The PDK used here is IHP SG13G2 with a modified .lib file: the timing, capacitance and power values were changed, while the .lef, .gds and wire RC files are unchanged. All results below are for the modified .lib, and differ from what the original PDK gives.

<file path="config.mk">
export PLATFORM = ihp-sg13g2
export DESIGN_NAME = mem_port_arbiter_flat
export DESIGN_NICKNAME = d
export VERILOG_FILES = /design/src/rtl/proc_pkg.sv /design/src/rtl/mem_port_arbiter_if.sv /design/src/rtl/rr_pick2.sv /design/src/rtl/mem_port_arbiter.sv /design/src/flat_wrapper.sv
export SDC_FILE = /design/constraint.sdc
export NUM_CORES = 1
export LEC_CHECK = 0
export BUFFER_PORTS_ARGS = -buffer_cell sg13g2_buf_2
export CAP_MARGIN = 20
export CORE_ASPECT_RATIO = 0.8
export CORE_MARGIN = 35
export CORE_UTILIZATION = 49
export DETAILED_ROUTE_END_ITERATION = 10
export LIB_FILES = /design/modified/sg13g2_stdcell_typ_1p20V_25C.lib
export PLACE_DENSITY = 0.83
export SKIP_LAST_GASP = 1
export SLEW_MARGIN = 40
export SYNTH_ARGS = -nofsm -noshare
export SYNTH_HDL_FRONTEND = slang
export SYNTH_SLANG_ARGS = --single-unit
</file>
<file path="constraint.sdc">
create_clock -name clk -period 1.6 [get_ports clk]
set_clock_uncertainty 0.1 [all_clocks]
set_input_delay 0.16 -clock clk [delete_from_list [all_inputs] [get_ports clk]]
set_output_delay 0.16 -clock clk [all_outputs]
set_load 0.01 [all_outputs]
</file>
<file path="src/rtl/proc_pkg.sv">
// Shared types for the unified-memory port arbiter: FSM states and requester identifiers.
package proc_pkg;

   typedef enum logic [1:0] {
      IDLE   = 2'd0,
      ACCESS = 2'd1,
      RESP   = 2'd2
   } arb_state_t;

   typedef enum logic {
      PORT_I = 1'b0,
      PORT_D = 1'b1
   } port_id_t;

endpackage

</file>
<file path="src/rtl/mem_port_arbiter_if.sv">
// Bundle of the instruction/data requester handshakes and the shared memory port.
// The master side owns the requests and the memory read data; the slave side is the arbiter.
interface mem_port_arbiter_if #(
   parameter int unsigned ADDR_W = 32,
   parameter int unsigned DATA_W = 64
);

   logic              i_req;
   logic              i_we;
   logic [ADDR_W-1:0] i_addr;
   logic [DATA_W-1:0] i_wdata;
   logic [DATA_W-1:0] i_rdata;
   logic              i_ack;

   logic              d_req;
   logic              d_we;
   logic [ADDR_W-1:0] d_addr;
   logic [DATA_W-1:0] d_wdata;
   logic [DATA_W-1:0] d_rdata;
   logic              d_ack;

   logic              mem_en;
   logic              mem_we;
   logic [ADDR_W-1:0] mem_addr;
   logic [DATA_W-1:0] mem_wdata;
   logic [DATA_W-1:0] mem_rdata;

   modport master (
      output i_req, i_we, i_addr, i_wdata,
      input  i_rdata, i_ack,
      output d_req, d_we, d_addr, d_wdata,
      input  d_rdata, d_ack,
      input  mem_en, mem_we, mem_addr, mem_wdata,
      output mem_rdata
   );

   modport slave (
      input  i_req, i_we, i_addr, i_wdata,
      output i_rdata, i_ack,
      input  d_req, d_we, d_addr, d_wdata,
      output d_rdata, d_ack,
      output mem_en, mem_we, mem_addr, mem_wdata,
      input  mem_rdata
   );

endinterface

</file>
<file path="src/rtl/rr_pick2.sv">
// Two-way round-robin pick: a lone request wins, a conflict goes to the port not granted last.
module rr_pick2
   import proc_pkg::*;
(
   input  logic     reqI,
   input  logic     reqD,
   input  port_id_t lastGrant,
   output logic     grantValid_c,
   output port_id_t grantId_c
);

   always_comb begin
      grantValid_c = reqI | reqD;
      grantId_c    = PORT_I;
      if (reqI && reqD) begin
         grantId_c = (lastGrant == PORT_I) ? PORT_D : PORT_I;
      end else if (reqD) begin
         grantId_c = PORT_D;
      end
   end

endmodule

</file>
<file path="src/rtl/mem_port_arbiter.sv">
// Shares one single-ported memory between the instruction and data requesters,
// sequencing the enable/wait states and returning read data with a one-cycle ack.
module mem_port_arbiter
   import proc_pkg::*;
#(
   parameter int unsigned ADDR_W  = 32,
   parameter int unsigned DATA_W  = 64,
   parameter int unsigned MEM_LAT = 2
) (
   input  logic               clk,
   input  logic               rst,
   mem_port_arbiter_if.slave  bus,
   output logic               busy,
   output logic               last_grant
);

   localparam int unsigned CNT_W = $clog2(MEM_LAT + 1);

   if (MEM_LAT < 1) begin : gLatCheck
      $error("mem_port_arbiter: MEM_LAT must be >= 1");
   end

   arb_state_t        state;
   logic [CNT_W-1:0]  cnt;
   logic              iMask;
   logic              dMask;
   port_id_t          lastGrant;

   logic              grantValid_c;
   port_id_t          grantId_c;
   logic              selWe_c;
   logic [ADDR_W-1:0] selAddr_c;
   logic [DATA_W-1:0] selWdata_c;

   // A port just acked stays masked for one IDLE cycle so its still-held req is not re-granted.
   rr_pick2 uPick (
      .reqI         (bus.i_req & ~iMask),
      .reqD         (bus.d_req & ~dMask),
      .lastGrant    (lastGrant),
      .grantValid_c (grantValid_c),
      .grantId_c    (grantId_c)
   );

   always_comb begin
      selWe_c    = bus.i_we;
      selAddr_c  = bus.i_addr;
      selWdata_c = bus.i_wdata;
      if (grantId_c == PORT_D) begin
         selWe_c    = bus.d_we;
         selAddr_c  = bus.d_addr;
         selWdata_c = bus.d_wdata;
      end
   end

   assign last_grant = lastGrant;

   always_ff @(posedge clk or negedge rst) begin
      if (!rst) begin
         state         <= IDLE;
         cnt           <= '0;
         iMask         <= 1'b0;
         dMask         <= 1'b0;
         lastGrant     <= PORT_I;
         busy          <= 1'b0;
         bus.mem_en    <= 1'b0;
         bus.mem_we    <= 1'b0;
         bus.mem_addr  <= '0;
         bus.mem_wdata <= '0;
         bus.i_rdata   <= '0;
         bus.d_rdata   <= '0;
         bus.i_ack     <= 1'b0;
         bus.d_ack     <= 1'b0;
      end else begin
         bus.i_ack <= 1'b0;
         bus.d_ack <= 1'b0;
         unique case (state)
            IDLE: begin
               iMask <= 1'b0;
               dMask <= 1'b0;
               if (grantValid_c) begin
                  lastGrant     <= grantId_c;
                  bus.mem_en    <= 1'b1;
                  bus.mem_we    <= selWe_c;
                  bus.mem_addr  <= selAddr_c;
                  bus.mem_wdata <= selWdata_c;
                  cnt           <= CNT_W'(MEM_LAT - 1);
                  busy          <= 1'b1;
                  state         <= ACCESS;
               end
            end
            ACCESS: begin
               if (cnt != '0) begin
                  cnt <= cnt - CNT_W'(1);
               end else begin
                  if (lastGrant == PORT_I) begin
                     if (!bus.mem_we) bus.i_rdata <= bus.mem_rdata;
                     bus.i_ack <= 1'b1;
                     iMask     <= 1'b1;
                  end else begin
                     if (!bus.mem_we) bus.d_rdata <= bus.mem_rdata;
                     bus.d_ack <= 1'b1;
                     dMask     <= 1'b1;
                  end
                  bus.mem_en <= 1'b0;
                  bus.mem_we <= 1'b0;
                  state      <= RESP;
               end
            end
            RESP: begin
               busy  <= 1'b0;
               state <= IDLE;
            end
            default: begin
               busy  <= 1'b0;
               state <= IDLE;
            end
         endcase
      end
   end

endmodule

</file>
<file path="src/flat_wrapper.sv">
// flat-port wrapper written by rule: the top's interface ports become plain ports
module mem_port_arbiter_flat import proc_pkg::*;
#(
   parameter int unsigned ADDR_W  = 32,
   parameter int unsigned DATA_W  = 64,
   parameter int unsigned MEM_LAT = 2
)
  (clk, rst, busy, last_grant, bus_i_req, bus_i_we, bus_i_addr, bus_i_wdata, bus_i_rdata, bus_i_ack, bus_d_req, bus_d_we, bus_d_addr, bus_d_wdata, bus_d_rdata, bus_d_ack, bus_mem_en, bus_mem_we, bus_mem_addr, bus_mem_wdata, bus_mem_rdata);
  mem_port_arbiter_if #(.ADDR_W(ADDR_W), .DATA_W(DATA_W)) bus_i ();
  input  logic clk;
  input  logic rst;
  output logic busy;
  output logic last_grant;
  input wire logic [$bits(bus_i.i_req)-1:0] bus_i_req;
  input wire logic [$bits(bus_i.i_we)-1:0] bus_i_we;
  input wire logic [$bits(bus_i.i_addr)-1:0] bus_i_addr;
  input wire logic [$bits(bus_i.i_wdata)-1:0] bus_i_wdata;
  output wire logic [$bits(bus_i.i_rdata)-1:0] bus_i_rdata;
  output wire logic [$bits(bus_i.i_ack)-1:0] bus_i_ack;
  input wire logic [$bits(bus_i.d_req)-1:0] bus_d_req;
  input wire logic [$bits(bus_i.d_we)-1:0] bus_d_we;
  input wire logic [$bits(bus_i.d_addr)-1:0] bus_d_addr;
  input wire logic [$bits(bus_i.d_wdata)-1:0] bus_d_wdata;
  output wire logic [$bits(bus_i.d_rdata)-1:0] bus_d_rdata;
  output wire logic [$bits(bus_i.d_ack)-1:0] bus_d_ack;
  output wire logic [$bits(bus_i.mem_en)-1:0] bus_mem_en;
  output wire logic [$bits(bus_i.mem_we)-1:0] bus_mem_we;
  output wire logic [$bits(bus_i.mem_addr)-1:0] bus_mem_addr;
  output wire logic [$bits(bus_i.mem_wdata)-1:0] bus_mem_wdata;
  input wire logic [$bits(bus_i.mem_rdata)-1:0] bus_mem_rdata;
  assign bus_i.i_req = bus_i_req;
  assign bus_i.i_we = bus_i_we;
  assign bus_i.i_addr = bus_i_addr;
  assign bus_i.i_wdata = bus_i_wdata;
  assign bus_i_rdata = bus_i.i_rdata;
  assign bus_i_ack = bus_i.i_ack;
  assign bus_i.d_req = bus_d_req;
  assign bus_i.d_we = bus_d_we;
  assign bus_i.d_addr = bus_d_addr;
  assign bus_i.d_wdata = bus_d_wdata;
  assign bus_d_rdata = bus_i.d_rdata;
  assign bus_d_ack = bus_i.d_ack;
  assign bus_mem_en = bus_i.mem_en;
  assign bus_mem_we = bus_i.mem_we;
  assign bus_mem_addr = bus_i.mem_addr;
  assign bus_mem_wdata = bus_i.mem_wdata;
  assign bus_i.mem_rdata = bus_mem_rdata;
  mem_port_arbiter #(.ADDR_W(ADDR_W), .DATA_W(DATA_W), .MEM_LAT(MEM_LAT)) u_core (.clk(clk), .rst(rst), .bus(bus_i), .busy(busy), .last_grant(last_grant));
endmodule
</file>
<file path="ihp-sg13g2_excerpts/config.mk">
# Excerpt of ihp-sg13g2/config.mk
# The design's config.mk overrides what is set with ?=.
export DONT_USE_CELLS += \
sg13g2_lgcp_1 \
sg13g2_sighold \
sg13g2_slgcp_1 \
sg13g2_dfrbp_2
export IO_PLACER_V ?= Metal2
export IO_PLACER_H ?= Metal3
export MIN_ROUTING_LAYER    ?= Metal2
export MAX_ROUTING_LAYER    ?= Metal5
</file>
<file path="ihp-sg13g2_excerpts/tech.lef">
# Excerpt of ihp-sg13g2/lef/sg13g2_tech.lef
LAYER Metal2
  TYPE ROUTING ;
  DIRECTION VERTICAL ;
  PITCH 0.48 ;
  WIDTH 0.20 ;
END Metal2
LAYER Metal3
  TYPE ROUTING ;
  DIRECTION HORIZONTAL ;
  PITCH 0.42 ;
  WIDTH 0.20 ;
END Metal3
LAYER Metal4
  TYPE ROUTING ;
  DIRECTION VERTICAL ;
  PITCH 0.48 ;
  WIDTH 0.20 ;
END Metal4
LAYER Metal5
  TYPE ROUTING ;
  DIRECTION HORIZONTAL ;
  PITCH 0.42 ;
  WIDTH 0.20 ;
END Metal5
# Excerpt of ihp-sg13g2/lef/sg13g2_stdcell.lef
SITE CoreSite
  CLASS CORE ;
  SIZE 0.48 BY 3.78 ;
END CoreSite
</file>
<file path="ihp-sg13g2_excerpts/setRC.tcl">
# Excerpt of ihp-sg13g2/setRC.tcl
# kohm/um and pF/um, for estimates until the routed wires are extracted.
set_layer_rc -layer Metal2 -resistance 2.53519E-03 -capacitance 1.69121E-04
set_layer_rc -layer Metal3 -resistance 1.54329E-03 -capacitance 1.82832E-04
set_layer_rc -layer Metal4 -resistance 6.31424E-04 -capacitance 1.66454E-04
set_layer_rc -layer Metal5 -resistance 6.84051E-04 -capacitance 8.57431E-05
set_wire_rc -signal -resistance 2.07259E-03 -capacitance 1.73072E-04
set_wire_rc -clock -resistance 2.48603E-03 -capacitance 1.44812E-04
</file>
<file path="ihp-sg13g2_excerpts/modified/cells.lib">
/* modified .lib (not the original values) */
/* Excerpt of the modified library that the flow read. It holds, for a selection of cell families,
   the type with the most total area after synthesis of run 1. It also covers part of the worst
   setup path after layout of run 1. Some of that path's arcs have their delay table, with only the
   index points near the path's slews and loads. Where several tables fit an arc's edges, the
   slowest sets its delay; tables that set no delay on this path are left out. The other tables are
   samples, cut to their first index points. Other cells, attributes and tables are omitted. */
/* /design/modified/sg13g2_stdcell_typ_1p20V_25C.lib (modified) */
library (sg13g2_stdcell_typ_1p20V_25C) {
  delay_model : table_lookup;
  capacitive_load_unit (1,pf);
  leakage_power_unit : "1pW";
  time_unit : "1ns";
  voltage_unit : "1V";
  nom_voltage : 1.2;
  power_lut_template (POWER_7x7ds1) {
    variable_1 : input_transition_time;
    variable_2 : total_output_net_capacitance;
  }
  lu_table_template (TIMING_DELAY_7x7ds1) {
    variable_1 : input_net_transition;
    variable_2 : total_output_net_capacitance;
  }
  power_lut_template (passive_POWER_7x1ds1) {
    variable_1 : input_transition_time;
  }
  cell (sg13g2_a22oi_1) {
    area : 10.8486;
    cell_leakage_power : 76.3758;
    pin (Y) {
      direction : "output";
      function : "!((A1*A2)+(B1*B2))";
      timing () {
        related_pin : "B1";
        timing_sense : negative_unate;
        timing_type : combinational;
        when : "(A1 * !A2)";
        cell_rise (TIMING_DELAY_7x7ds1) {
          index_1 ("0.0186, 0.0966, 0.174");
          index_2 ("0.001, 0.0234");
          values ( \
            "0.0564421, 0.187392", \
            "0.0867177, 0.222975", \
            "0.107368, 0.257038" \
          );
        }
      }
      internal_power () {
        related_pin : "B2";
        rise_power (POWER_7x7ds1) {
          index_1 ("0.0186, 0.0966");
          index_2 ("0.001, 0.0234, 0.039");
          values ( \
            "0.00194371, 0.00212725, 0.00211839", \
            "0.0017448, 0.00195741, 0.00200279" \
          );
        }
      }
    }
    pin (A1) {
      direction : "input";
      capacitance : 0.0022346;
      rise_capacitance : 0.00221801;
      fall_capacitance : 0.00225119;
    }
    pin (A2) {
      direction : "input";
      capacitance : 0.0022289;
      rise_capacitance : 0.00226588;
      fall_capacitance : 0.00219192;
    }
    pin (B1) {
      direction : "input";
      capacitance : 0.00218727;
      rise_capacitance : 0.00228604;
      fall_capacitance : 0.0020885;
    }
    pin (B2) {
      direction : "input";
      capacitance : 0.00217108;
      rise_capacitance : 0.00221673;
      fall_capacitance : 0.00212544;
    }
  }
  cell (sg13g2_and3_1) {
    area : 12.7008;
    cell_leakage_power : 82.1307;
    pin (X) {
      direction : "output";
      function : "(A*B*C)";
      timing () {
        related_pin : "A";
        timing_sense : positive_unate;
        timing_type : combinational;
        cell_rise (TIMING_DELAY_7x7ds1) {
          index_1 ("0.0186, 0.0966, 0.174");
          index_2 ("0.001, 0.0234");
          values ( \
            "0.146538, 0.269778", \
            "0.198371, 0.322443", \
            "0.236104, 0.362678" \
          );
        }
      }
    }
    pin (A) {
      direction : "input";
      capacitance : 0.00230751;
      rise_capacitance : 0.00230103;
      fall_capacitance : 0.00231398;
    }
    pin (B) {
      direction : "input";
      capacitance : 0.00228811;
      rise_capacitance : 0.00232644;
      fall_capacitance : 0.00224978;
    }
    pin (C) {
      direction : "input";
      capacitance : 0.00229546;
      rise_capacitance : 0.00234472;
      fall_capacitance : 0.0022462;
    }
  }
  cell (sg13g2_buf_1) {
    area : 7.2576;
    pin (X) {
      direction : "output";
      function : "A";
      timing () {
        related_pin : "A";
        timing_sense : positive_unate;
        timing_type : combinational;
        cell_rise (TIMING_DELAY_7x7ds1) {
          index_1 ("0.0186, 0.0966");
          index_2 ("0.001, 0.0234");
          values ( \
            "0.0611321, 0.141837", \
            "0.102058, 0.18355" \
          );
        }
      }
    }
    pin (A) {
      direction : "input";
      capacitance : 0.00158437;
      rise_capacitance : 0.00160491;
      fall_capacitance : 0.00156383;
    }
  }
  cell (sg13g2_buf_4) {
    area : 14.5152;
    pin (X) {
      direction : "output";
      function : "A";
      timing () {
        related_pin : "A";
        timing_sense : positive_unate;
        timing_type : combinational;
        cell_rise (TIMING_DELAY_7x7ds1) {
          index_1 ("0.0186, 0.0966, 0.174");
          index_2 ("0.001, 0.0936, 0.156");
          values ( \
            "0.0871611, 0.180161, 0.234308", \
            "0.138451, 0.232905, 0.286771", \
            "0.174745, 0.272241, 0.325898" \
          );
        }
      }
    }
    pin (A) {
      direction : "input";
      capacitance : 0.00259151;
      rise_capacitance : 0.00270144;
      fall_capacitance : 0.00248158;
    }
  }
  cell (sg13g2_buf_8) {
    area : 23.5872;
    cell_leakage_power : 477.956;
    pin (X) {
      direction : "output";
      function : "A";
    }
    pin (A) {
      direction : "input";
      capacitance : 0.00599605;
      rise_capacitance : 0.0060962;
      fall_capacitance : 0.0058959;
    }
  }
  cell (sg13g2_dfrbpq_1) {
    area : 48.9888;
    cell_leakage_power : 245.048;
    pin (Q) {
      direction : "output";
      function : "IQ";
      timing () {
        related_pin : "CLK";
        timing_sense : non_unate;
        timing_type : rising_edge;
        cell_rise (TIMING_DELAY_7x7ds1) {
          index_1 ("0.0186, 0.0966");
          index_2 ("0.001, 0.0234, 0.039");
          values ( \
            "0.182885, 0.259221, 0.3099", \
            "0.226843, 0.303851, 0.354667" \
          );
        }
      }
    }
    pin (CLK) {
      direction : "input";
      capacitance : 0.00210496;
      rise_capacitance : 0.00225671;
      fall_capacitance : 0.00192791;
      internal_power () {
        rise_power (passive_POWER_7x1ds1) {
          index_1 ("0.0186, 0.0966");
          values ( \
            "0.00839557, 0.00810198" \
          );
        }
      }
    }
    pin (D) {
      direction : "input";
      capacitance : 0.00107891;
      rise_capacitance : 0.00107124;
      fall_capacitance : 0.00108659;
    }
    pin (RESET_B) {
      direction : "input";
      capacitance : 0.00386586;
      rise_capacitance : 0.00387341;
      fall_capacitance : 0.00385957;
    }
    ff (IQ,IQN) {
      clear : "RESET_B'";
      clocked_on : "CLK";
      next_state : "D";
    }
  }
  cell (sg13g2_inv_1) {
    area : 5.4432;
    cell_leakage_power : 25.8313;
    pin (Y) {
      direction : "output";
      function : "!(A)";
      timing () {
        related_pin : "A";
        timing_sense : negative_unate;
        timing_type : combinational;
        cell_rise (TIMING_DELAY_7x7ds1) {
          index_1 ("0.0186, 0.0966");
          index_2 ("0.001, 0.0234, 0.039");
          values ( \
            "0.0285849, 0.118007, 0.17811", \
            "0.0553684, 0.177057, 0.239555" \
          );
        }
      }
    }
    pin (A) {
      direction : "input";
      capacitance : 0.00272408;
      rise_capacitance : 0.00277324;
      fall_capacitance : 0.00267492;
    }
  }
  cell (sg13g2_mux2_1) {
    area : 18.144;
    cell_leakage_power : 86.2186;
    pin (X) {
      direction : "output";
      function : "(!S*A0)+(S*A1)";
      timing () {
        related_pin : "A0";
        timing_sense : positive_unate;
        timing_type : combinational;
        cell_rise (TIMING_DELAY_7x7ds1) {
          index_1 ("0.0186, 0.0966, 0.174");
          index_2 ("0.001, 0.0234, 0.039");
          values ( \
            "0.0964255, 0.182619, 0.236797", \
            "0.13977, 0.226369, 0.280665", \
            "0.169266, 0.256955, 0.311426" \
          );
        }
      }
      internal_power () {
        related_pin : "S";
        rise_power (POWER_7x7ds1) {
          index_1 ("0.0186, 0.0966, 0.174");
          index_2 ("0.001, 0.0234, 0.039");
          values ( \
            "0.00571837, 0.00595814, 0.00597547", \
            "0.00566082, 0.00588844, 0.00592523", \
            "0.00564116, 0.00582418, 0.00586299" \
          );
        }
      }
    }
    pin (A0) {
      direction : "input";
      capacitance : 0.00219663;
      rise_capacitance : 0.00223018;
      fall_capacitance : 0.00216308;
    }
    pin (A1) {
      direction : "input";
      capacitance : 0.00227884;
      rise_capacitance : 0.00231225;
      fall_capacitance : 0.00224543;
    }
    pin (S) {
      direction : "input";
      capacitance : 0.00398974;
      rise_capacitance : 0.00402631;
      fall_capacitance : 0.00395318;
    }
  }
  cell (sg13g2_nand2_1) {
    area : 7.2576;
    cell_leakage_power : 51.9972;
    pin (Y) {
      direction : "output";
      function : "!(A*B)";
      timing () {
        related_pin : "B";
        timing_sense : negative_unate;
        timing_type : combinational;
        cell_fall (TIMING_DELAY_7x7ds1) {
          index_1 ("0.0966, 0.174, 0.3294");
          index_2 ("0.001, 0.0234");
          values ( \
            "0.0793936, 0.21953", \
            "0.0983817, 0.261157", \
            "0.122803, 0.329289" \
          );
        }
      }
    }
    pin (A) {
      direction : "input";
      capacitance : 0.00216445;
      rise_capacitance : 0.00219573;
      fall_capacitance : 0.00213317;
    }
    pin (B) {
      direction : "input";
      capacitance : 0.00223359;
      rise_capacitance : 0.00232202;
      fall_capacitance : 0.00214515;
    }
  }
  cell (sg13g2_nand2_2) {
    area : 10.8864;
    pin (Y) {
      direction : "output";
      function : "!(A*B)";
      timing () {
        related_pin : "B";
        timing_sense : negative_unate;
        timing_type : combinational;
        cell_rise (TIMING_DELAY_7x7ds1) {
          index_1 ("0.0966, 0.174, 0.3294");
          index_2 ("0.001, 0.0468");
          values ( \
            "0.0648677, 0.17756", \
            "0.0813952, 0.223501", \
            "0.103288, 0.295672" \
          );
        }
      }
    }
    pin (A) {
      direction : "input";
      capacitance : 0.00419372;
      rise_capacitance : 0.00426317;
      fall_capacitance : 0.00412427;
    }
    pin (B) {
      direction : "input";
      capacitance : 0.00428485;
      rise_capacitance : 0.00446423;
      fall_capacitance : 0.00410546;
    }
  }
  cell (sg13g2_nand3b_1) {
    area : 12.7008;
    pin (Y) {
      direction : "output";
      function : "!(!A_N*B*C)";
      timing () {
        related_pin : "B";
        timing_sense : negative_unate;
        timing_type : combinational;
        cell_fall (TIMING_DELAY_7x7ds1) {
          index_1 ("0.0186, 0.0966");
          index_2 ("0.001, 0.0234");
          values ( \
            "0.0747879, 0.255919", \
            "0.107767, 0.300499" \
          );
        }
      }
    }
    pin (A_N) {
      direction : "input";
      capacitance : 0.00166692;
      rise_capacitance : 0.00168939;
      fall_capacitance : 0.00164444;
    }
    pin (B) {
      direction : "input";
      capacitance : 0.00222982;
      rise_capacitance : 0.00230909;
      fall_capacitance : 0.00215054;
    }
    pin (C) {
      direction : "input";
      capacitance : 0.00224238;
      rise_capacitance : 0.00233336;
      fall_capacitance : 0.0021514;
    }
  }
  cell (sg13g2_nor2_1) {
    area : 7.2576;
    cell_leakage_power : 53.9003;
    pin (Y) {
      direction : "output";
      function : "!(A+B)";
      timing () {
        related_pin : "A";
        timing_sense : negative_unate;
        timing_type : combinational;
        cell_rise (TIMING_DELAY_7x7ds1) {
          index_1 ("0.0186, 0.0966, 0.174");
          index_2 ("0.001, 0.0234");
          values ( \
            "0.0457232, 0.18848", \
            "0.0715156, 0.222404", \
            "0.0855301, 0.252004" \
          );
        }
      }
    }
    pin (A) {
      direction : "input";
      capacitance : 0.00310149;
      rise_capacitance : 0.00307242;
      fall_capacitance : 0.00313056;
    }
    pin (B) {
      direction : "input";
      capacitance : 0.00297744;
      rise_capacitance : 0.00305263;
      fall_capacitance : 0.00290225;
    }
  }
  cell (sg13g2_o21ai_1) {
    area : 9.072;
    cell_leakage_power : 68.3856;
    pin (Y) {
      direction : "output";
      function : "!((A1+A2)*B1)";
      timing () {
        related_pin : "A1";
        timing_sense : negative_unate;
        timing_type : combinational;
        cell_rise (TIMING_DELAY_7x7ds1) {
          index_1 ("0.0186, 0.0966, 0.174");
          index_2 ("0.001, 0.0234, 0.039");
          values ( \
            "0.0681783, 0.2281, 0.337604", \
            "0.0972553, 0.261153, 0.370945", \
            "0.116162, 0.28944, 0.399635" \
          );
        }
      }
    }
    pin (A1) {
      direction : "input";
      capacitance : 0.00246123;
      rise_capacitance : 0.00252885;
      fall_capacitance : 0.00239361;
    }
    pin (A2) {
      direction : "input";
      capacitance : 0.00243864;
      rise_capacitance : 0.0025751;
      fall_capacitance : 0.00230217;
    }
    pin (B1) {
      direction : "input";
      capacitance : 0.00234303;
      rise_capacitance : 0.00240872;
      fall_capacitance : 0.00227734;
    }
  }
}
</file>
Results with the modified .lib:
# Cells and area after synthesis of run 1, for the excerpt's cell types
# lib_cell n area_um2
set synth_cell_usage {}
lappend synth_cell_usage {dfrbpq_1 236 11561.4}
lappend synth_cell_usage {mux2_1 125 2268.0}
lappend synth_cell_usage {a22oi_1 96 1041.5}
lappend synth_cell_usage {nand2_1 98 711.2}
lappend synth_cell_usage {inv_1 100 544.3}
lappend synth_cell_usage {buf_8 18 424.6}
lappend synth_cell_usage {buf_1 19 137.9}
lappend synth_cell_usage {o21ai_1 8 72.6}
lappend synth_cell_usage {nor2_1 6 43.5}
lappend synth_cell_usage {nand3b_1 2 25.4}
lappend synth_cell_usage {buf_4 1 14.5}
lappend synth_cell_usage {and3_1 1 12.7}
lappend synth_cell_usage {nand2_2 1 10.9}
lappend synth_cell_usage {{other types (12)} 136 1507.8}
lappend synth_cell_usage {total 847 18376.2}

# Cell delays on the worst setup path of the routed design of run 1
# Loads are pin plus wire capacitance. Wire resistance can move a delay away from a plain table lookup.
dict set report layout_path_start {
  path_type {flip-flop to flip-flop}
  launch_clk_at_ns 0.3354
}
# lib_cell pins edge_in_out input_wire_delay_ns input_transition_ns fanout load_cap_pF arc_delay_ns
set layout_arcs {}
lappend layout_arcs {dfrbpq_1 {CLK -> Q} {rise -> rise} 0.0000 0.0301 3 0.0133 0.2312}
lappend layout_arcs {nand3b_1 {B -> Y} {rise -> fall} 0.0002 0.0733 2 0.0135 0.2032}
lappend layout_arcs {nand2_2 {B -> Y} {fall -> rise} 0.0002 0.1803 2 0.0164 0.1304}
lappend layout_arcs {buf_4 {A -> X} {rise -> rise} 0.0002 0.0957 4 0.0400 0.1770}
lappend layout_arcs {buf_4 {A -> X} {rise -> rise} 0.0014 0.0697 8 0.0394 0.1595}
lappend layout_arcs {buf_1 {A -> X} {rise -> rise} 0.0005 0.0681 3 0.0228 0.1662}
lappend layout_arcs {nand2_1 {B -> Y} {rise -> fall} 0.0001 0.1230 1 0.0132 0.1663}
lappend layout_arcs {a22oi_1 {B1 -> Y} {fall -> rise} 0.0003 0.1253 1 0.0089 0.1444}
dict set report layout_capture {
  arrival_ns 1.7168
  required_ns 1.6629
  setup_slack_ns -0.0539
}

Results with the modified .lib:
==> flow_results.org, run 1 <==
** STA
- Worst-case setup margin in the final layout :: -53.9 ps
- Fin crit period :: 1650 ps
- The number of max-fanout violations in the final report came to 0.
- Number of pins with negative max-slew slack in the final report :: 0
- In the final timing run, aggregate negative setup slack is -290 ps.
- In this run the tightest slew margin relative to its limit is 0.881.
- Unrepaired setup endpoints after global routing :: yes
- The final hold violation count is 0.
- Final worst path period share :: 1.03
- At the pin with the least slew margin, the transition time is 298 ps.
- Hold is met by 86.7 ps.
- Highest achievable clock rate :: 605 MHz
- # setup viols final :: 11

** Hold path
- In this run the most critical hold path is launched from bus_d_we.
- The path class of the tightest hold or removal check is primary input to flop.
- Number of stages on the worst hold path :: 4
- End of the worst hold path :: u_core.bus.mem_we$_DFFE_PN0P_

** Synth
- The area fraction in compound gates after synthesis is 0.109.
- Averaged over all synthesized cells, the footprint is 21.7 µm².
- The number of nets handed over by synthesis was 1,109.
- Synthesis produced 847 cells.
- Simple-gate area share of the yosys netlist :: 0.0488
- Yosys warnings :: 1
- After synthesis, the share of cell area in mux cells is 0.128.
- Of the synthesized area, sequential elements account for 0.629.
- Netlist area before placement :: 18,400 µm²
- After synthesis the netlist holds a flip-flop and latch count of 236.
- Of the total synthesized cell area, the portion taken by XOR and XNOR cells is 0.
- In this run, distinct cell masters in the synthesized netlist total 25.
- Most used flip-flop cell after synthesis :: sg13g2_dfrbpq_1
- Largest family of logic cells by synthesized area :: multiplexers

** Clocking
- Latest clock arrival within the worst-skew pair :: 340 ps
- Counting along the longest clock path gives a buffer depth of 3.
- After clock tree synthesis, the clock-pin slew on the worst setup and hold paths is 30 ps.
- Root buffer cell :: sg13g2_buf_8
- TritonCTS built the clock tree.
- The tree built by TritonCTS fans out to 236 sinks.
- Total clock buffers created by CTS :: 39
- The H-tree generated during clock tree synthesis spans 3 levels.

** Outcome
- Violated checks :: negative setup slack
- Outcome :: complete, but fails checks

** Worst setup path
- Depth of the critical timing path with buffers and inverters included :: 7
- In this run the critical register-to-register path is captured at u_core.bus.mem_wdata[15]$_DFFE_PN0P_.
- The critical path contains buffers and inverters numbering 3 combined.
- STA classifies the critical path endpoint as a flop.
- Maximum cell stage delay along the critical path :: 230 ps
- Data on the critical path arrives at its endpoint at 1720 ps.
- Setup slack, reg-to-reg :: -50 ps
- Number of cells on the worst reg-to-reg path :: 7
- Worst reg2reg path startpoint :: u_core.last_grant$_DFFE_PN0P_
- On the critical path the largest part of the delay comes from buffers and inverters.
- STA puts the critical path data required time at 1660 ps.
- Slowest-stage cell, CP :: sg13g2_dfrbpq_1
- Critical path type :: flop to flop
- Cells traversed along the worst timing path :: nand3b_1 -> nand2_2 -> buf_4 -> buf_4 -> buf_1 -> nand2_1 -> a22oi_1
- The worst setup path is launched from a flop.
- Of all nets on the critical path, the largest fanout is 8.
- Top cell by count, worst path :: sg13g2_buf_4

** Global route
- The initial antenna violation count was 0.
- The number of global-route vias before repair was 11,544.
- Metal4 global-route usage :: 0.0291
- GR Metal2 Demand/Resource :: 0.342
- In the global route stage, Metal3 resource usage came out at 0.228.
- Global routing finished with a remaining overflow of 0.
- Global-route usage over all layers :: 0.147
- The first global-routing pass estimated 110,000 µm of wire.
- Entering global routing, the biggest net connects 9 pins.
- The layer flagged by global routing as most heavily used is Metal2.

** Power
- IR analysis of the VDD net gives a maximum drop of 8.06 mV.
- In this run the power density over the cells is 726 nW/µm².
- Leakage power summed over all cells :: 560 nW

** Routing
- Wirelength per Cell :: 48.9 µm
- In the routed design, unresolved DRC markers number 0.
- Routed vias/inst :: 6.88
- Before antenna repair, the detailed router went through 5 iterations.
- The detail route stage leaves a number of antenna-violating nets equal to 0.
- Via Count :: 11,985
- Final WL :: 85,200 µm
- After the first detailed-routing iteration, the DRC count stood at 1,542.

** Floorplan
- Placeable Area :: 36,800 µm²
- Starting utilization of the core area :: 0.499
- The die is 287 µm wide.
- The die covers 69,700 µm².
- During tapcell insertion the tool placed 0 well taps.
- Y dimension of the die :: 243 µm
- Number of rows in the core area :: 45
- In this run the count of I/O pins placed on the die edge is 492.

** Layout
- The area growth from synthesis to layout is 59.3%.
- Final Cell Area :: 29,300 µm²
- Filler Cells Inserted :: 1,043
- Of the cells placed in the final design, the portion with a size suffix greater than 1 is 0.360.
- Number of diodes added for antenna fixing :: 0
- Final std cells w/o fill :: 1,743
- NumNets Final :: 2,004

** Place
- Cell area after placement :: 23,100 µm²
- At the end of routability-driven placement, the weighted congestion stood at 0.648.
- Buffers placed on the I/O ports in this run total 491.
- Timing analysis after detailed placement gives a worst setup slack of -37.7 ps.
- # placed instances :: 1,439
- Half-perimeter wire length after placement :: 50,000 µm

** Run
- Max-capacitance violation count :: 0
## registers in the layout, summed over array words and instances (netlist names)
| register | count |
|---|---|
| u_core.bus.i_ack | 1 |
| u_core.bus.mem_wdata | 64 |
| u_core.bus.i_rdata | 64 |
| u_core.busy | 1 |
| u_core.last_grant | 1 |
| u_core.cnt | 2 |
| u_core.state | 2 |
| u_core.bus.d_ack | 1 |
| u_core.iMask | 1 |
| u_core.bus.mem_en | 1 |
| u_core.dMask | 1 |
| u_core.bus.mem_addr | 32 |
| u_core.bus.d_rdata | 64 |
| u_core.bus.mem_we | 1 |
## cells in the final DEF, fill, tap and decap left out, drive strengths merged
cell type | synthesis | routed
and2 | 1 | 1
nand2 | 99 | 99
and3 | 1 | 1
nand3b | 2 | 2
a21oi | 99 | 99
nor3 | 2 | 2
o21ai | 8 | 8
mux2 | 129 | 129
nor2 | 7 | 7
dfrbpq | 236 | 236
a22oi | 96 | 96
nand2b | 1 | 1
dlygate4sd3 | 0 | 257
nor2b | 3 | 3
inv | 101 | 102
nand3 | 1 | 1
buf | 61 | 699
## worst register-to-register path, delay by kind of cell, from the launching register on
family          cells  stage delay [ps]
simple gates        3              500
compound gates      1              140
buf+inv             3              510
flops               1              230
## Yosys cell counts (2+ instances only)
library cell     count  area, µm²
sg13g2_inv_1       100        544
sg13g2_nor3_1        2       18.1
sg13g2_mux2_2        4       79.8
sg13g2_buf_2        17        154
sg13g2_a21oi_1      99        898
sg13g2_o21ai_1       8       72.6
sg13g2_buf_1        19        138
sg13g2_dfrbpq_1    236      11600
sg13g2_buf_8        18        425
sg13g2_buf_16        6        272
sg13g2_a22oi_1      96       1040
sg13g2_mux2_1      125       2270
sg13g2_nor2b_1       2       18.1
sg13g2_nor2_1        6       43.5
sg13g2_nand3b_1      2       25.4
sg13g2_nand2_1      98        711
## how the worst max path moves through the flow
stage | startpoint | to | slack (ps)
floorplan | u_core.last_grant$_DFFE_PN0P_ | u_core.bus.mem_wdata[23]$_DFFE_PN0P_ | 300
global placement | u_core.state[0]$_DFFE_PN0P_ | u_core.bus.d_rdata[43]$_DFFE_PN0P_ | 10
detailed placement | u_core.state[0]$_DFFE_PN0P_ | u_core.bus.d_rdata[43]$_DFFE_PN0P_ | -40
CTS | u_core.state[0]$_DFFE_PN0P_ | u_core.bus.i_rdata[56]$_DFFE_PN0P_ | 7
global route | u_core.last_grant$_DFFE_PN0P_ | u_core.bus.mem_wdata[4]$_DFFE_PN0P_ | -80
finish | u_core.last_grant$_DFFE_PN0P_ | u_core.bus.mem_wdata[15]$_DFFE_PN0P_ | -50
## layer usage
| layer | up-vias | wire length [µm] | share of wire |
|---|---|---|---|
| Metal5 | - | 525 | 0.0062 |
| Metal4 | 51 | 10200 | 0.12 |
| Metal3 | 1173 | 36300 | 0.43 |
| Metal2 | 5885 | 38100 | 0.45 |
| Metal1 | 4876 | - | - |
## metrics by stage
step	utilization	power, mW
detailed placement	0.626	16.1
global placement	0.626	15.9
finish	0.795	21.2
floorplan	-	12.9
global route	0.795	22.0
CTS	0.786	19.7
## cells by family (layout without fill, tap and decap cells)
| family | count (synthesis) | after routing |
|---|---|---|
| compound gates | 203 | 203 |
| buf+inv | 162 | 1058 |
| flops | 236 | 236 |
| mux | 129 | 129 |
| simple gates | 117 | 117 |
## layout make-up
class / count / area [µm²] / area share
sequential: 236 / 11600 / 0.395
multi-input combinational: 449 / 5310 / 0.181
clock buffer: 41 / 1660 / 0.0568
inverter: 101 / 555 / 0.0190
timing repair buffer: 915 / 10200 / 0.347
clock inverter: 1 / 10.9 / 0.000372
## timing repair
action,4_1_cts,5_1_grt
resized for setup,1,77
pin swaps,0,8
setup endpoints to repair,41,182
setup buffers,1,4
hold buffers,257,0
endpoints found under the hold margin,223,0
## report_power, final
group / switching, mW / internal [mW]
clock network: 1.58 / 1.79
logic: 4.92 / 2.53
registers: 1.29 / 9.14
Note: power is estimated with default switching activity, not from simulation.
==> run 2: changes to the inputs <==
--- a/config.mk
+++ b/config.mk
@@ -8,11 +8,12 @@
 export BUFFER_PORTS_ARGS = -buffer_cell sg13g2_buf_2
 export CAP_MARGIN = 20
 export CORE_ASPECT_RATIO = 0.8
-export CORE_MARGIN = 35
+export CORE_MARGIN = 20
 export CORE_UTILIZATION = 49
 export DETAILED_ROUTE_END_ITERATION = 10
 export LIB_FILES = /design/modified/sg13g2_stdcell_typ_1p20V_25C.lib
 export PLACE_DENSITY = 0.83
+export REMOVE_ABC_BUFFERS = 1
 export SKIP_LAST_GASP = 1
 export SLEW_MARGIN = 40
 export SYNTH_ARGS = -nofsm -noshare
Results with the modified .lib:
==> flow_results.org, run 2 (synthesis gave the netlist of run 1 again) <==
** Routing
- After detailed routing, the number of vias per cell comes to 6.90.
- In the routed design, unresolved DRC markers number 0.
- In the detailed route, the total length drawn on Metal4 is 11,400 µm.
- The detail route stage leaves a number of antenna-violating nets equal to 0.
- After the first detailed-routing iteration, the DRC count stood at 1,494.
- Final WL :: 78,700 µm
- Detailed routing inserted a total of 12,033 vias.
- For this block, wires on Metal2 add up to 36,300 µm.
- Metal3 wirelength from detailed routing :: 30,400 µm
- For this run, the detailed router's first-pass iteration total came to 7.
- Wirelength per Cell :: 45.1 µm

** Power
- In this run the power density over the cells is 715 nW/µm².
- Of the total power, registers draw 0.502.
- Of the total power, combinational logic draws 0.338.
- The analysis attributes to cell leakage a power of 542 nW.
- For this design the total switching power over the nets is 7.54 mW.
- Of the total power, the clock network draws 0.160.
- Across the VDD grid, the largest voltage drop is 13.9 mV.
- Design internal power :: 13.5 mW
- Sw Share :: 0.359

** STA
- Actual transition at the worst max-transition pin :: 331 ps
- Final worst path period share :: 1.01
- The worst pin sits at a relative slew slack of 0.868.
- # setup viols final :: 2
- The final hold violation count is 0.
- Derived from the worst setup path, the maximum achievable clock frequency is 619 MHz.
- For the final routed database, the setup TNS stands at -28.0 ps.
- Counting I/O delays and the setup requirement, the final critical path takes 1610 ps.
- In the post-route analysis, the smallest setup slack over all paths is -14.5 ps.
- Number of pins with negative max-slew slack in the final report :: 0
- The number of max-fanout violations in the final report is 0.
- Setup repair after global routing could not meet its margin everywhere.

** Global route
- In the global route stage, Metal3 resource usage came out at 0.242.
- First-pass GRT wire length :: 103,000 µm
- Antenna violations before repair :: 0
- The number of global-route vias before repair was 11,347.
- Largest net degree at the start of global routing :: 9
- GR Metal2 Demand/Resource :: 0.436
- Summed over all layers, the global routing overflow is 0.
- Most heavily used metal layer in global routing :: Metal2
- Global-route usage over all layers :: 0.173
- Metal4 global-route usage :: 0.0430

** Worst setup path
- The worst setup path is launched from a flop.
- Arrival time of the worst setup path :: 1680 ps
- At the worst endpoint, the required time is 1660 ps.
- Across all register-to-register paths, the minimum setup slack is -10 ps.
- Critical path type :: flop to flop
- Highest fanout seen on the critical path :: 6
- The worst setup path is captured at a flop.

** Clocking
- Clock tree synthesis inserted a total of 39 buffers.
- TritonCTS clock tree :: built
- In this run the clock root is driven by a sg13g2_buf_8.
- CTS H-Tree Depth :: 3
- CTS Buffer Depth :: 3
- Clock-pin slew was measured on the worst setup and hold paths at 30 ps.
- The clock drives 236 sinks.
- Latest clock arrival within the worst-skew pair :: 330 ps

** Layout
- Most frequent standard cell in the layout excluding fill and tap cells :: sg13g2_buf_2
- Number of diodes added for antenna fixing :: 0
- Relative to the synthesized area, the layout overhead comes to 60.0%.
- Summing all non-filler instances in the final layout gives an area of 29,400 µm².
- Most used cells in the layout excluding fill and tap cells :: 527 x sg13g2_buf_2, 257 x sg13g2_dlygate4sd3_1, 234 x sg13g2_dfrbpq_1, 125 x sg13g2_mux2_1
- Share of layout cells above drive strength 1 :: 0.357
- The largest registers in the layout are u_core.bus.d_rdata (64), u_core.bus.i_rdata (64), u_core.bus.mem_wdata (64).
- For this run, the post-layout net count is 2,006.
- At the end of the flow the core is filled with cells to 0.800.
- Final std cells w/o fill :: 1,745

** Place
- # placed instances :: 1,437
- The placed instances occupy a cell area of 23,100 µm².
- The count of buffers added on input and output ports is 491.
- After legalization and detailed placement, the total HPWL measured 43,200 µm.
- At the end of routability-driven placement, the weighted congestion stood at 0.661.

** Floorplan
- Total Die Area :: 54,700 µm²
- Total I/O pin count :: 492
- Horiz. Die Dim :: 257 µm
- The design received a total of 0 well taps at floorplan.
- Y dimension of the die :: 213 µm
- Number of rows in the core area :: 45
- After floorplanning, the core was sized to cover 36,700 µm².
- For this configuration, the core starts out at a cell density of 0.500.

** Outcome
- The flow ran to the end, but the final reports show violations.
- Violated checks :: negative setup slack

** Run
- Max-capacitance violation count :: 0

** Hold path
- Worst min-delay path class :: primary input to flop
run 2: worst paths after layout:
| kind | from | to | cells past startpoint |
|---|---|---|---|
| hold reg to reg | u_core.dMask$_DFFE_PN0P_ | u_core.dMask$_DFFE_PN0P_ | 2 |
| min in group asynchronous | rst | u_core.bus.i_rdata[60]$_DFFE_PN0P_ | 2 |
| setup reg to reg | u_core.iMask$_DFFE_PN0P_ | u_core.bus.mem_wdata[57]$_DFFE_PN0P_ | 6 |
| setup / recovery | u_core.iMask$_DFFE_PN0P_ | u_core.bus.mem_wdata[57]$_DFFE_PN0P_ | 6 |
| hold / removal | bus_d_we | u_core.bus.mem_we$_DFFE_PN0P_ | 4 |
| max in group asynchronous | rst | u_core.bus.mem_wdata[28]$_DFFE_PN0P_ | 4 |
run 2: what timing repair did:
action | CTS | global route
hold buffers | 254 | 3
endpoints found under the setup margin | 58 | 193
setup buffers | 0 | 9
hold endpoints to repair | 213 | 4
resized for setup | 9 | 75
pin swaps | 0 | 8
run 2: metal layers:
layer | vias to the layer above | share of wire
Metal4 | 110 | 0.15
Metal5 | - | 0.0075
Metal1 | 4895 | -
Metal3 | 1224 | 0.39
Metal2 | 5804 | 0.46
run 2: layout make-up:
cell class / instances / area (µm²)
Timing Repair Buffer: 917 / 10300
Clock buffer: 41 / 1660
Fill cell: 1106 / 7340
Multi-Input combinational cell: 449 / 5300
Sequential cell: 236 / 11600
Clock inverter: 1 / 10.9
Inverter: 101 / 555
run 2: power by group through the flow:
stage          Clock (mW)  Combinational [mW]  Sequential, mW
5_1_grt              3.52                7.56            10.6
6_report             3.36                7.12            10.5
3_3_place_gp            0                5.52            10.1
3_5_place_dp            0                5.76            10.1
4_1_cts              3.22                6.10            10.2
2_1_floorplan           0                2.52            10.4
run 2: through the flow:
stage | total power [mW] | hold slack, ps | worst slack (ps)
2_1_floorplan | 13.0 | 174 | -2730
3_5_place_dp | 15.9 | 212 | -69.7
3_3_place_gp | 15.6 | 209 | 39.2
5_1_grt | 21.7 | 66.7 | -139
6_report | 21.0 | 84.3 | -14.5
4_1_cts | 19.5 | 5.01 | -20.4
run 2: critical path, stage by stage (launching register included):
cell             delay, ps
sg13g2_dfrbpq_1        210
sg13g2_nand3b_1        220
sg13g2_and2_2          320
sg13g2_buf_8           140
sg13g2_buf_1           150
sg13g2_a21oi_1         170
sg13g2_a22oi_1         130
==> run 3: changes to the inputs <==
--- a/config.mk
+++ b/config.mk
@@ -7,12 +7,12 @@
 export LEC_CHECK = 0
 export BUFFER_PORTS_ARGS = -buffer_cell sg13g2_buf_2
 export CAP_MARGIN = 20
-export CORE_ASPECT_RATIO = 0.8
+export CORE_ASPECT_RATIO = 0.6
 export CORE_MARGIN = 20
 export CORE_UTILIZATION = 49
 export DETAILED_ROUTE_END_ITERATION = 10
 export LIB_FILES = /design/modified/sg13g2_stdcell_typ_1p20V_25C.lib
-export PLACE_DENSITY = 0.83
+export PLACE_DENSITY = 0.9
 export REMOVE_ABC_BUFFERS = 1
 export SKIP_LAST_GASP = 1
 export SLEW_MARGIN = 40
Results with the modified .lib:
==> flow_results.org, run 3 (synthesis gave the netlist of run 1 again) <==
** STA
- Worst-case setup margin in the final layout :: -50.8 ps
- Final worst path period share :: 1.03
- Measured against its own limit, the worst slew margin works out to 0.871.
- Actual transition at the worst max-transition pin :: 323 ps
- Worst hold slack after final layout :: 28.8 ps
- The number of max-fanout violations in the final report is 0.
- The number of slew-limit violations in the final report came to 0.
- Final Hold Vio Count :: 0
- # setup viols final :: 3
- Subtracting the final worst setup slack from the clock period gives 1650 ps.
- For this run, the top clock speed supported by timing is 606 MHz.

** Routing
- Routed vias/inst :: 7.01
- In this run the remaining antenna-violating nets after routing total 0.
- Summed over all layers, the routed wires come to 78,300 µm.
- Wirelength per Cell :: 44.8 µm
- Drt pass-1 iters :: 5
- For this block, the via count after detailed routing is 12,245.
- The first routing iteration left 1,818 violations.
- In the routed design, unresolved DRC markers number 0.

** Place
- After detailed placement, the total cell area comes to 23,100 µm².
- OpenSTA, run right after detailed placement, puts the worst setup slack at -156 ps.
- Routability congestion estimate from global placement :: 0.626
- PortBufs :: 491
- # placed instances :: 1,440
- Half-perimeter wire length after placement :: 43,600 µm

** Global route
- The number of global-route vias before repair is 11,419.
- First-pass GRT wire length :: 104,000 µm
- Global route total overflow :: 0
- Largest net degree at the start of global routing :: 9
- For this run, the total global-route usage over all layers was measured as 0.171.
- The initial antenna violation count came to 0.

** Power
- Power per Cell Area :: 718 nW/µm²
- The share of total power dissipated in the clock network is 0.162.
- Total net switching power :: 7.57 mW
- Of the total power, combinational logic draws 0.341.
- Leakage power summed over all cells :: 509 nW
- Of the total power, the share spent switching nets is 0.360.
- Design internal power :: 13.4 mW
- IR analysis of the VDD net gives a maximum drop of 31.5 mV.
- Part of the power in registers :: 0.497

** Clocking
- Clock edge transition at the registers on the reported setup and hold paths :: 30 ps
- Total clock sinks :: 236
- Clock latency on the worst-skew pair, taken at its later pin, is 320 ps.
- Root buffer cell :: sg13g2_buf_8
- TritonCTS clock tree :: built
- The clock tree synthesis step divided the H-tree into 3 levels.
- In this run, CTS created clock tree buffers numbering 39.
- CTS Buffer Depth :: 3

** Floorplan
- Starting utilization of the core area :: 0.513
- Tapcells :: 0
- Number of rows in the core area :: 38
- In this run the standard cell core region covers 35,900 µm².
- Total Die Area :: 55,100 µm²
- Total I/O pin count :: 492
- Y dimension of the die :: 190 µm
- The floorplan step set the die width to 290 µm.

** Worst setup path
- Cells traversed along the worst timing path :: nand3b_1 -> buf_1 -> nand2_2 -> buf_8 -> buf_2 -> buf_4 -> nand2_1 -> a22oi_1
- Among cell families on the critical path, the largest total delay comes from buffers and inverters.
- Required time at the endpoint of the critical path :: 1660 ps
- Critical path type :: flop to flop
- Together, buffers and inverters on the worst path number 4.
- The slowest stage of the critical path belongs to the cell sg13g2_dfrbpq_1.
- Data on the critical path arrives at its endpoint at 1710 ps.
- Maximum cell stage delay along the critical path :: 220 ps
- The worst setup path is captured at a flop.
- Highest fanout seen on the critical path :: 8
- STA classifies the critical path startpoint as a flop.

** Layout
- Final core area utilization :: 0.816
- Leaving out fill and tap cells, the most frequent cell in the layout is sg13g2_buf_2.
- 0 antenna diodes ended up in the layout.
- Most used cells in the layout excluding fill and tap cells :: 540 x sg13g2_buf_2, 254 x sg13g2_dlygate4sd3_1, 236 x sg13g2_dfrbpq_1, 125 x sg13g2_mux2_1, 102 x sg13g2_buf_1
- Summing all non-filler instances in the final layout gives an area of 29,300 µm².
- Relative to the synthesized area, the layout overhead comes to 59.2%.
- After the last flow step, the layout net total stands at 2,007.
- The largest registers in the layout are u_core.bus.d_rdata (64), u_core.bus.i_rdata (64), u_core.bus.mem_wdata (64).
- In the final layout, the share of cells above drive strength 1 is 0.354.
- After the flow finishes, the layout carries non-filler instances totaling 1,746.

** Outcome
- Violated checks :: negative setup slack
- The flow ran to the end, but the final reports show violations.

** Run
- Max-capacitance violation count :: 0

** Hold path
- Worst min-delay path class :: primary input to flop
## run 3: cell types whose count changed in the layout (fill, tap and decap cells not counted), sizes merged
cell	change
buf	+4
dlygate4sd3	-3
## run 3: worst paths after layout
| path | slack (ps) | to | start | cells after the start |
|---|---|---|---|---|
| max in group asynchronous | 610 | u_core.bus.mem_wdata[29]$_DFFE_PN0P_ | rst | 3 |
| worst max register to register | -50 | u_core.bus.mem_wdata[53]$_DFFE_PN0P_ | u_core.iMask$_DFFE_PN0P_ | 8 |
| worst min register to register | 250 | u_core.bus.mem_wdata[20]$_DFFE_PN0P_ | u_core.bus.mem_wdata[20]$_DFFE_PN0P_ | 2 |
| worst max-delay path | -50 | u_core.bus.mem_wdata[53]$_DFFE_PN0P_ | u_core.iMask$_DFFE_PN0P_ | 8 |
| min in group asynchronous | 280 | u_core.bus.d_rdata[11]$_DFFE_PN0P_ | rst | 2 |
| worst min-delay path | 30 | u_core.bus.mem_addr[29]$_DFFE_PN0P_ | bus_d_addr[29] | 3 |
## run 3: routing by layer
metal / global-route usage / wire (µm) / vias up
Metal1: - / - / 4883
Metal2: 0.455 / 38800 / 5997
Metal3: 0.217 / 28100 / 1322
Metal4: 0.0424 / 11000 / 43
Metal5: 0.00124 / 348 / -
## run 3: stage by stage
| step | total power, mW | setup TNS, ps |
|---|---|---|
| 4_1_cts | 19.5 | -13.1 |
| 2_1_floorplan | 13.0 | -522860 |
| 3_3_place_gp | 15.5 | -2010 |
| 6_report | 21.0 | -77.4 |
| 3_5_place_dp | 15.9 | -4550 |
| 5_1_grt | 21.7 | -886 |
## run 3: cell type report
class                           instances  area, µm²
Clock buffer                           41       1660
Clock inverter                          1       10.9
Fill cell                            1018       6600
Inverter                              101        555
Multi-Input combinational cell        449       5280
Sequential cell                       236      11600
Timing Repair Buffer                  918      10200
## run 3: worst reg2reg max path, delay by kind of cell (launching register included)
kind / cells / stage delay (ps)
buffers and inverters: 4 / 550
and+or+nand+nor: 3 / 460
DFF: 1 / 220
AOI/OAI and AO/OA: 1 / 150
## run 3: repair_timing
item	in CTS	in global routing
setup buffers	3	7
endpoints found under the hold margin	220	1
gates resized for setup	5	64
endpoints found under the setup margin	76	153
hold buffers	253	1
pin swaps	1	4
## run 3: power groups by stage
stage	Sequential, mW	Combinational [mW]	Clock [mW]
4_1_cts	10.1	6.19	3.20
3_5_place_dp	10.1	5.81	0
3_3_place_gp	10.0	5.50	0
2_1_floorplan	10.4	2.52	0
5_1_grt	10.5	7.66	3.54
6_report	10.4	7.18	3.40
